<file path="config.mk">
export PLATFORM = ihp-sg13g2
export DESIGN_NAME = imem_fetch_ctrl
export DESIGN_NICKNAME = d
export VERILOG_FILES = /design/src/rtl/riscv_pkg.sv /design/src/rtl/imem_fetch_ctrl.sv
export SDC_FILE = /design/constraint.sdc
export NUM_CORES = 1
export LEC_CHECK = 0
export ABC_CLOCK_PERIOD_IN_PS = 4000
export BUFFER_PORTS_ARGS = -buffer_cell sg13g2_buf_2
export CORE_MARGIN = 22
export CORE_UTILIZATION = 40
export DETAILED_ROUTE_END_ITERATION = 8
export GPL_TIMING_DRIVEN = 0
export SLEW_MARGIN = 5
export SYNTH_ARGS = -nofsm -noshare
export SYNTH_HDL_FRONTEND = slang
export SYNTH_SLANG_ARGS = --single-unit
export TNS_END_PERCENT = 10
</file>
<file path="constraint.sdc">
create_clock -name clk -period 4 [get_ports clk]
set_input_delay 0.4 -clock clk [delete_from_list [all_inputs] [get_ports clk]]
set_output_delay 0.4 -clock clk [all_outputs]
set_load 0.01 [all_outputs]
</file>
<file path="src/rtl/riscv_pkg.sv">
// ============================================================================
// Module : riscv_pkg
// Brief  : Shared core types and constants used by the fetch sequencer.
// Rev    : 1.0
// ============================================================================
`default_nettype none

package riscv_pkg;

    localparam int ALEN        = 32;
    localparam int INSTR_BYTES = 4;

    localparam logic [ALEN-1:0] RESET_VECTOR = 32'h0000_0000;

    typedef enum logic [1:0] {
        BOOT  = 2'd0,
        RUN   = 2'd1,
        HALT  = 2'd2,
        FAULT = 2'd3
    } fetch_state_t;

    function automatic logic is_aligned(input logic [ALEN-1:0] addr);
        return (addr[1:0] == 2'b00);
    endfunction

endpackage

`default_nettype wire

</file>
<file path="src/rtl/imem_fetch_ctrl.sv">
// ============================================================================
// Module : imem_fetch_ctrl
// Brief  : Fetch sequencer driving a 1-cycle synchronous instruction ROM and
//          presenting PC/instruction pairs to decode over valid/ready.
// Rev    : 1.0
// ============================================================================
`default_nettype none

module imem_fetch_ctrl
    import riscv_pkg::*;
#(
    parameter logic [ALEN-1:0] RESET_PC = RESET_VECTOR,
    parameter int              CNT_W    = 32
) (
    input  logic             clk,
    input  logic             rst,

    output logic             imem_en,
    output logic [ALEN-1:0]  imem_addr,
    input  logic [31:0]      imem_rdata,

    output logic             out_valid,
    input  logic             out_ready,
    output logic [ALEN-1:0]  out_pc,
    output logic [31:0]      out_instr,

    input  logic             redirect_valid,
    input  logic [ALEN-1:0]  redirect_pc,
    input  logic             halt_req,

    output logic             halted,
    output logic             fetch_fault,
    output logic [ALEN-1:0]  fault_pc,
    output logic [CNT_W-1:0] fetch_count
);

    fetch_state_t     state_q,       state_d;
    logic [ALEN-1:0]  fetch_pc_q,    fetch_pc_d;
    logic             out_valid_q,   out_valid_d;
    logic [ALEN-1:0]  out_pc_q,      out_pc_d;
    logic [ALEN-1:0]  fault_pc_q,    fault_pc_d;
    logic [CNT_W-1:0] fetch_count_q, fetch_count_d;

    logic en_w;
    logic use_redir_w;
    logic redir_ok_w;
    logic redir_bad_w;
    logic handshake_w;
    logic issue_w;

    assign redir_ok_w  = redirect_valid &&  is_aligned(redirect_pc);
    assign redir_bad_w = redirect_valid && !is_aligned(redirect_pc);
    assign handshake_w = out_valid_q && out_ready;
    assign issue_w     = !out_valid_q || out_ready;

    always_comb begin
        state_d       = state_q;
        fetch_pc_d    = fetch_pc_q;
        out_valid_d   = out_valid_q;
        out_pc_d      = out_pc_q;
        fault_pc_d    = fault_pc_q;
        fetch_count_d = fetch_count_q;
        en_w          = 1'b0;
        use_redir_w   = 1'b0;

        case (state_q)
            BOOT: begin
                if (redir_ok_w) begin
                    fetch_pc_d = redirect_pc;
                end
                state_d = RUN;
            end

            RUN, HALT: begin
                if (redir_bad_w) begin
                    state_d     = FAULT;
                    fault_pc_d  = redirect_pc;
                    out_valid_d = 1'b0;
                end else if (redir_ok_w) begin
                    // The presented entry is flushed, so it is never counted.
                    en_w        = 1'b1;
                    use_redir_w = 1'b1;
                    out_pc_d    = redirect_pc;
                    out_valid_d = 1'b1;
                    fetch_pc_d  = redirect_pc + ALEN'(INSTR_BYTES);
                    state_d     = RUN;
                end else begin
                    if (handshake_w) begin
                        fetch_count_d = fetch_count_q + CNT_W'(1);
                    end
                    if ((state_q == RUN) && !halt_req) begin
                        if (issue_w) begin
                            en_w        = 1'b1;
                            out_pc_d    = fetch_pc_q;
                            out_valid_d = 1'b1;
                            fetch_pc_d  = fetch_pc_q + ALEN'(INSTR_BYTES);
                        end
                    end else begin
                        state_d     = HALT;
                        out_valid_d = out_valid_q && !out_ready;
                    end
                end
            end

            default: begin
                out_valid_d = 1'b0;
            end
        endcase
    end

    always_ff @(posedge clk or posedge rst) begin
        if (rst) begin
            state_q       <= BOOT;
            fetch_pc_q    <= RESET_PC;
            out_valid_q   <= 1'b0;
            out_pc_q      <= '0;
            fault_pc_q    <= '0;
            fetch_count_q <= '0;
        end else begin
            state_q       <= state_d;
            fetch_pc_q    <= fetch_pc_d;
            out_valid_q   <= out_valid_d;
            out_pc_q      <= out_pc_d;
            fault_pc_q    <= fault_pc_d;
            fetch_count_q <= fetch_count_d;
        end
    end

    // Reset gates the enable combinationally so the ROM stops at once.
    assign imem_en     = en_w && !rst;
    assign imem_addr   = use_redir_w ? redirect_pc : fetch_pc_q;

    assign out_valid   = out_valid_q;
    assign out_pc      = out_pc_q;
    assign out_instr   = imem_rdata;
    assign halted      = (state_q == HALT);
    assign fetch_fault = (state_q == FAULT);
    assign fault_pc    = fault_pc_q;
    assign fetch_count = fetch_count_q;

endmodule

`default_nettype wire

</file>
# --- After elaboration in Yosys (flattened, before gate mapping) ---
# Index checks and enable logic that the tools add are counted.
word_totals:
  register_bits: 131
  latch_bits: 0
  mem_bits_rw: 0
  rom_bits: 0
  inputBits: 69
  mem_count: 0
classes:
  n_addsub: 3
  n_mul: 0
  div: 0
  order_cmp: 0
  n_eq_ne: 9
  n_shift: 0
  n_mux: 27
  n_bitwise: 3
  reduce_logical: 24
op_table:
  columns: ["op", "n"]
  rows:
  - ["32-bit two-way mux", 9]
  - ["32-bit by 3-bit adder with 32-bit output, second input constant", 2]
  - ["32-bit case mux with 2 select lines", 1]
  - ["32-bit by 1-bit adder with 32-bit output, second input constant", 1]
  - ["1-bit two-way mux", 12]
  - ["4-bit AND reduction", 2]
  - ["1-bit logical AND", 6]
  - ["2-bit two-way mux", 3]
  - ["3-bit inequality test, second input constant", 2]
  - ["2-bit AND reduction", 3]
  - ["2-bit nonzero test", 3]
  - ["1-bit logical NOT", 5]
  - ["5-bit inequality test, second input constant", 1]
  - ["5-bit AND reduction", 1]
  - ["2-bit == test, second input constant", 2]
  - ["2-bit logical NOT", 2]
  - ["2-bit inequality test, second input constant", 2]
  - ["4-bit inequality test, second input constant", 1]
  - ["2-bit case mux with 2 select lines", 1]
  - ["1-bit inverter", 3]
  - ["2-bit by 1-bit == test with 1-bit output, second input constant", 1]
  - ["1-bit case mux with 2 select lines", 1]
  - ["2-bit OR reduction", 1]
  - ["1-bit logical OR", 1]

# --- Longest topological paths before layout ---
# Gate-level depths: netlist of run 1.
depth:
  depth_word: 8
  mapped_depth: 11

# --- Worst setup path after synthesis of run 1 ---
# OpenSTA, ideal clock, no wires.
synth_path:
  path_type: "in2out"
  from: "in redirect_valid"
  to: "out imem_addr[10]"
  arrival_ps: 1556
  required_time_ps: 3600
  setup_slack_ps: 2044
  path_stages: 9
  path_buffers: 5
  cell_sequence: "nor2b_1 > buf_2 > nand2_1 > buf_2 > buf_1 > nor2_1 > buf_1 > buf_1 > mux2_1"
synth_between:
  elab_chain_len: 5
  word_cells_on_any_way: 6
  classes_between: "mux: 4; reduce/logical: 2"
synth_rtl:
  columns: ["item", "line", "text"]
  rows:
  - ["start: declaration", "imem_fetch_ctrl.sv:27", "input logic redirect_valid,"]
  - ["1-bit logical AND", "imem_fetch_ctrl.sv:51", "assign redir_ok_w = redirect_valid && is_aligned(redirect_pc);"]
  - ["1-bit two-way mux", "imem_fetch_ctrl.sv:79", "end else if (redir_ok_w) begin"]
  - ["1-bit two-way mux (*)", "imem_fetch_ctrl.sv:75", "if (redir_bad_w) begin"]
  - ["1-bit two-way mux (*)", "imem_fetch_ctrl.sv:66", "case (state_q)"]
  - ["32-bit two-way mux (*)", "imem_fetch_ctrl.sv:131", "assign imem_addr = use_redir_w ? redirect_pc : fetch_pc_q;"]
  - ["end: declaration", "imem_fetch_ctrl.sv:19", "output logic [ALEN-1:0] imem_addr,"]
# Every way passes the cells marked *; elsewhere a longest branch is shown, timed or not.

# --- Worst setup path in the final report of run 1 ---
layout_path:
  from: "in redirect_valid"
  to: "out imem_addr[13]"
# Same word-level chain as after synthesis.

==> impl_results.md, run 1 <==
* Number of nets produced by synthesis at 1008
* Total Nets Final at 1313
* First-pass DRT Iterations at 5
* Metal3 wire length at 21400 µm
* CP bufs+invs at 10
* Total negative slack at 0 ns
* Level count of the clock H-tree at 5
* Post-CTS Setup Inserts at 0
* Total DRC errors in the routed layout at 0
* Maximum ir drop on the vdd rail at 0.00471 V
* Instance count after placement with tap cells included at 1193
* Worst hold stages at 2
* Wire length on Metal4 at 3150 µm
* Reg power frac at 46.4%
* Routed Metal2 length at 20000 µm
* Overall die area at 55300 µm²
* Average wire length per cell after detail routing at 35.8 µm
* Class of the most critical hold timing path: in -> reg
* Data required time at the worst endpoint at 3.60 ns
* Cell type with the highest aggregate area in the netlist: dfrbpq_1
* Post-layout minimum cycle time at 2.97 ns
* Worst setup slack for register-to-register paths at 1.49 ns
* I/O pin total at 233
* Root Buffer: buf_8
* Cell depth of the worst setup path at 14
* Violations in the final reports: fanout limit
* Sort of element at the start of the critical path: input pin
* Class of the most critical setup path: in -> out
* Pwr dens at 241 nW/µm²
* Critical path fanouts, max at 8
* Tcrit/Tclk final at 74.3%
* Number of max-capacitance violations reported at 0
* Switching part of the total at 21.2%
* Final Max Tran Viols at 0
* Count of placed standard cells in the final layout, fillers left out at 1245
* Result of the run: finished with violations
* Proportion of synthesized chip area in sequential cells at 43.9%
* Uppermost signal routing layer after detailed routing: Metal5
* Fin Clk Skew at 0.0124 ns
* Static leakage power at 1210 nW
* Number of hold buffers added after cts at 0
* Pin count of the biggest net entering global routing at 17
* Total track usage at 10.5%
* Worst skew pair latency at 0.37 ns
* Number of antenna violations at the first check in global routing at 0
* Total number of vias at 8078
* Worst-case headroom to the max-slew limit at 77.3%
* Most common cell on crit path: buf_1
* Clock-pin slew on the worst setup and hold paths at 0.03 ns
* Tightest hold margin at 0.251 ns
* Most area-consuming cells after synthesis: dfrbpq_1, mux2_1, buf_1
* Number of gates resized after CTS at 0
* Final Hold Viols at 0
* Layout area overhead at 25.2%
* Via count normalized by instance count at 6.49
* Reg area at 6420 µm²
* Total internal power at 3.47 mW
* Cell count after synthesis at 939
* Placer congestion estimate at 0.600
* Placed instance area at 16800 µm²
* Clock tree from TritonCTS: built
* Cell area after technology mapping at 14600 µm²
* Fillers at 2138
* Switching power total at 934 µW
* Layout cell share with drive strength beyond 1 at 20.6%
* Vertical die dimension at 235 µm
* List of cells traversed by the critical path: buf_2, nor2b_1, buf_2, buf_1, nand2_1, buf_2, buf_1, buf_1, nor2_1, buf_1, buf_1, buf_1, mux2_1, buf_2
* Highest Clock Rate at 0.336 GHz
* Yosys warnings at 1
* Number of CTS-inserted buffers at 49
* Arrival time of data at the critical path endpoint at 2.57 ns
* Top-area cell type share of the netlist area at 43.9%
* Taps Inserted at 0
* Effective utilization at floorplan at 40.6%
* WL final at 44600 µm
* Width of the chip at 235 µm
* CTS sink cnt at 131
* Aggregate global routing overflow at 0
* Register bit total from synthesis at 131
* Number of setup violations in the final report at 0
* Core box area at 36000 µm²
* Final instance area at 18300 µm²
* Combinational power share at 15.0%
* Total of buffers placed on input and output ports at 178
* Maximum buffer depth of the clock tree at 3
* Actual slew at the worst max-slew pin at 0.568 ns
* Site Rows at 50
* Number of nets still failing antenna checks after routing at 0
* Total inserted antenna cells at 0
* Number of global-route vias before repair at 8057
* Wire length of the first global-routing pass at 63700 µm
* Clock share of power at 38.6%
* Post-DP HPWL at 35200 µm
* Area of the multi-input gates at 7010 µm²
* Pins over their fanout limit at 1
* Count of cells along the worst register-to-register path at 14
* Setup repair after global routing missed its margin: no
* Family with the most delay on the worst path: buffers and inverters
* Critical Path End Type: primary output
* Max stage delay cell, worst path: buf_1
* Number of distinct library cells after synthesis at 31
* Iter 0 DRT Violations at 486
* Largest stage delay, worst path at 0.27 ns
* Per-instance average area after synthesis at 15.6 µm²
==> placed cells by master, fill, tap and decap left out <==
cell      netlist  routed
nor4_2          4       4
nand3b_1        3       3
nor2_1         62      62
nor3_2          5       5
nor2b_1        10      10
and3_1         11      11
nor4_1          7       7
buf_4           1       1
xor2_1         15      15
or3_1           6       6
a21o_1         15      15
or4_1           2       2
buf_8           2      35
a221oi_1       23      23
buf_2          17     195
nor3_1         19      19
nand4_1        12      12
buf_16          0      16
inv_1          28      31
a21oi_1        61      61
xnor2_1        19      19
or2_1           4       4
nand3_1        40      40
mux2_1         85      85
nand2_1        90      90
o21ai_1        82      82
nand2b_1       15      15
and2_1         35      35
a22oi_1        17      17
buf_1         112     188
and4_1          6       6
dfrbpq_1      131     131
==> worst reg2reg max path, stage delays in order (launching register included) <==
cell and delay (ns):
dfrbpq_1 0.18, buf_8 0.08, inv_1 0.07, o21ai_1 0.09, a21oi_1 0.08, buf_2 0.12, buf_1 0.22, buf_2 0.17
buf_1 0.21, buf_1 0.19, buf_1 0.28, buf_1 0.20, buf_1 0.27, nor2_1 0.09, a221oi_1 0.11
==> layer usage <==
metal	track usage [%]	vias up
Metal1	-	3933
Metal2	23.7	3716
Metal4	1.08	12
Metal3	17.9	417
Metal5	0	-
==> Yosys cell counts (all sizes together) <==
cell type / instances
buf: 132
dfrbpq: 131
nand2: 90
mux2: 85
o21ai: 82
nor2: 62
a21oi: 61
nand3: 40
and2: 35
inv: 28
nor3: 24
a221oi: 23
xnor2: 19
a22oi: 17
a21o: 15
nand2b: 15
xor2: 15
nand4: 12
and3: 11
nor4: 11
nor2b: 10
and4: 6
or3: 6
or2: 4
nand3b: 3
or4: 2
==> flip-flops by register name, summed over array words and instances, names as in the netlist <==
register,count
fault_pc,32
fetch_count,32
fetch_pc_q,32
out_pc,32
state_q,2
out_valid,1
==> power groups by stage <==
stage | logic (mW) | registers, mW | clock network [mW]
2_1_floorplan | 0.369 | 2.07 | 0
3_3_place_gp | 0.637 | 2.07 | 0
3_5_place_dp | 0.663 | 2.06 | 0
4_1_cts | 0.664 | 2.04 | 1.71
5_1_grt | 0.720 | 2.06 | 1.78
6_report | 0.659 | 2.04 | 1.70
==> layout make-up <==
cell class,instances,share of cell area [%]
buffer,132,5.62
timing repair buffer,254,11.8
inverter,28,0.833
sequential,131,35.1
multi-input combinational,648,38.3
clock inverter,3,0.0893
clock buffer,49,8.22
==> worst paths after layout <==
check,startpoint,to
worst max-delay path,redirect_valid,imem_addr[13]
worst min-delay path,redirect_pc[0],fault_pc[0]$_DFFE_PP0P_
worst max register to register,state_q[1]$_DFFE_PP0P_,fetch_pc_q[16]$_DFFE_PP0P_
worst min register to register,out_pc[1]$_DFFE_PP0P_,out_pc[1]$_DFFE_PP0P_
max in group asynchronous,rst,fault_pc[20]$_DFFE_PP0P_
min in group asynchronous,rst,out_pc[30]$_DFFE_PP0P_
==> through the flow <==
| step | util [%] | setup slack [ns] | total power [mW] |
|---|---|---|---|
| 5_1_grt | 50.8 | 0.895 | 4.55 |
| 2_1_floorplan | - | 1.15 | 2.44 |
| 4_1_cts | 50.8 | 1.04 | 4.42 |
| 3_3_place_gp | 45.0 | 0.0171 | 2.71 |
| 3_5_place_dp | 46.6 | 0.926 | 2.72 |
| 6_report | 50.8 | 1.03 | 4.40 |
==> cell families (layout without fill, tap and decap cells) <==
group           after synthesis  after routing  synth area share, %
compound gates              198            198                 13.7
xor+xnor                     34             34                 3.38
buf+inv                     160            466                 8.09
flops                       131            131                 43.9
mux                          85             85                 10.6
simple gates                331            331                 20.3
No activity file was read; power rests on OpenSTA's default activity.
==> inputs of run 2 (changes only) <==
ABC_CLOCK_PERIOD_IN_PS = 2800   (was 4000)
clock period = 2.8 ns   (was 4 ns; I/O delays follow)
==> impl_results.md, run 2 (synthesized netlist as in run 1, its figures left out) <==
* Result of the run: finished with violations
* Violations in the final reports: fanout limit
* Total inserted antenna cells at 0 (unchanged)
* Total DRC errors in the routed layout at 0 (unchanged)
* Count of placed standard cells in the final layout, fillers left out at 1245 (unchanged)
* Actual slew at the worst max-slew pin at 0.571 ns (+0.00265 ns)
* Worst hold stages at 2 (unchanged)
* Clock tree from TritonCTS: built
* Maximum buffer depth of the clock tree at 3 (unchanged)
* Total Nets Final at 1313 (unchanged)
* Wire length of the first global-routing pass at 63700 µm (unchanged)
* Pin count of the biggest net entering global routing at 17 (unchanged)
* Total of buffers placed on input and output ports at 178 (unchanged)
* Number of CTS-inserted buffers at 49 (unchanged)
* CTS sink cnt at 131 (unchanged)
* Data required time at the worst endpoint at 3.02 ns (-0.58 ns)
* Pwr dens at 343 nW/µm² (+43%)
* Clock-pin slew on the worst setup and hold paths at 0.03 ns (about the same)
* Number of hold buffers added after cts at 0 (unchanged)
* Total power of the final layout at 6.28 mW (+43%)
* Pins over their fanout limit at 1 (unchanged)
* Post-DP HPWL at 35200 µm (unchanged)
* Switching part of the total at 21.1% (-0.092 points)
* Switching power total at 1.33 mW (+42%)
* Critical Path End Type: flip-flop
* First-pass DRT Iterations at 5 (unchanged)
* Average wire length per cell after detail routing at 35.7 µm (-0.22%)
* Metal3 wire length at 21200 µm (-1.0%)
* Via count normalized by instance count at 6.49 (about the same)
* Total number of vias at 8084 (+0.074%)
* Iter 0 DRT Violations at 515 (+6.0%)
* Vertical die dimension at 235 µm (unchanged)
* Aggregate global routing overflow at 0 (unchanged)
* Post-CTS Setup Inserts at 0 (unchanged)
* Worst setup slack for register-to-register paths at 0.33 ns (-1.16 ns)
* Class of the most critical setup path: in -> reg
* Total track usage at 10.5% (unchanged)
* Final Max Tran Viols at 0 (unchanged)
* Post-layout minimum cycle time at 2.68 ns
* Reg power frac at 46.5% (about the same)
* Number of max-capacitance violations reported at 0 (unchanged)
* Number of antenna violations at the first check in global routing at 0 (unchanged)
* Layout area overhead at 25.3% (about the same)
* Number of gates resized after CTS at 0 (unchanged)
* Instance count after placement with tap cells included at 1193 (unchanged)
* Combinational power share at 15.0% (about the same)
* Wire length on Metal4 at 3210 µm (+1.8%)
* Worst skew pair latency at 0.37 ns (about the same)
* Arrival time of data at the critical path endpoint at 2.90 ns (+0.33 ns)
* Critical path fanouts, max at 8 (unchanged)
* Routed Metal2 length at 19900 µm (-0.31%)
* Endpoint of the worst register-to-register path: fetch_pc_q[16]$_DFFE_PP0P_
* Number of global-route vias before repair at 8057 (unchanged)
* Critical hold path startpoint: redirect_pc[0]
* Width of the chip at 235 µm (unchanged)
* Count of cells along the worst register-to-register path at 14 (unchanged)
* Site Rows at 50 (unchanged)
* Core box area at 36000 µm² (unchanged)
* Final Hold Viols at 0 (unchanged)
* Tcrit/Tclk final at 95.7%
* Sort of element at the start of the critical path: input pin
* Static leakage power at 1210 nW (about the same)
* Number of nets still failing antenna checks after routing at 0 (unchanged)
* Level count of the clock H-tree at 5 (unchanged)
* Overall die area at 55300 µm² (unchanged)
* Setup repair after global routing missed its margin: no
* Clock share of power at 38.5% (about the same)
* Taps Inserted at 0 (unchanged)
* I/O pin total at 233 (unchanged)
* Total internal power at 4.95 mW (+43%)
* Class of the most critical hold timing path: in -> reg
* Worst-case headroom to the max-slew limit at 77.2% (-0.11 points)
* Commonest cells after routing, fill and taps aside: buf_2, buf_1, dfrbpq_1
* Layout cell share with drive strength beyond 1 at 20.8% (+0.24 points)
* Maximum ir drop on the vdd rail at 0.00672 V (+42%)
* WL final at 44500 µm (-0.22%)
* Critical register-to-register path startpoint: state_q[1]$_DFFE_PP0P_
* Root Buffer: buf_8
* Endpoint of the worst hold path: fault_pc[0]$_DFFE_PP0P_
* Effective utilization at floorplan at 40.6% (unchanged)
* Placer congestion estimate at 0.600 (unchanged)
* Highest Clock Rate at 0.373 GHz
* Fin Clk Skew at 0.0107 ns (-0.00163 ns)
* Most common library cell in the layout ignoring fill and taps: buf_2
* Number of setup violations in the final report at 0 (unchanged)
==> run 2: cell count changes in the layout (fill, tap and decap cells not counted) <==
cell / before / now
buf_2: 195 / 198
buf_1: 188 / 185
==> run 2: power by group through the flow <==
| stage | clock, mW | sequential (mW) | combinational (mW) |
|---|---|---|---|
| 2_1_floorplan | 0 | 2.96 | 0.526 |
| 3_3_place_gp | 0 | 2.96 | 0.909 |
| 3_5_place_dp | 0 | 2.94 | 0.947 |
| 4_1_cts | 2.44 | 2.92 | 0.948 |
| 5_1_grt | 2.54 | 2.94 | 1.03 |
| 6_report | 2.42 | 2.92 | 0.940 |
==> run 2: how the worst max path moves through the flow <==
stage / slack, ns / start / cells after the start / to
after floorplan: 0.07 / rst / 1 / fault_pc[0]$_DFFE_PP0P_
after global routing: 0.03 / redirect_pc[1] / 16 / fetch_pc_q[15]$_DFFE_PP0P_
after detailed placement: -0.15 / redirect_pc[1] / 16 / fetch_pc_q[16]$_DFFE_PP0P_
after global placement: -1.06 / rst / 2 / fetch_count[14]$_DFFE_PP0P_
final: 0.12 / redirect_pc[1] / 16 / fetch_pc_q[16]$_DFFE_PP0P_
after CTS: 0.08 / redirect_valid / 14 / imem_addr[13]
==> run 2: metrics by stage <==
stage	worst slack, ns	util (%)	hold WS (ns)	cell area (µm²)	TNS, ns
after floorplan	0.0731	-	0.263	14600	0
after global placement	-1.06	45.0	0.271	16200	-130.84
after detailed placement	-0.154	46.6	0.276	16800	-1.62
after CTS	0.0809	50.8	0.107	18300	0
after global routing	0.0281	50.8	0.114	18300	0
final	0.119	50.8	0.130	18300	0
==> run 2: worst max-delay path: stages <==
cell	delay (ns)
buf_2	0.07
buf_2	0.11
buf_1	0.21
o21ai_1	0.23
o21ai_1	0.10
a21oi_1	0.08
buf_2	0.11
buf_1	0.22
buf_2	0.17
buf_1	0.21
buf_1	0.19
buf_1	0.27
buf_1	0.20
buf_1	0.25
nor2_1	0.08
a221oi_1	0.11
==> run 2: cell type report <==
cell class,instances,area [µm²]
Buffer,132,1030
Clock buffer,49,1500
Clock inverter,3,16.3
Fill cell,2137,17700
Inverter,28,152
Multi-Input combinational cell,648,7010
Sequential cell,131,6420
Timing Repair Buffer,254,2170
==> run 2: metal layers <==
metal	vias to the layer above	global-route usage [%]	part of all wire [%]
Metal4	16	1.08	7.2
Metal1	3926	-	-
Metal2	3689	23.7	45
Metal5	-	0	0.41
Metal3	453	17.9	48
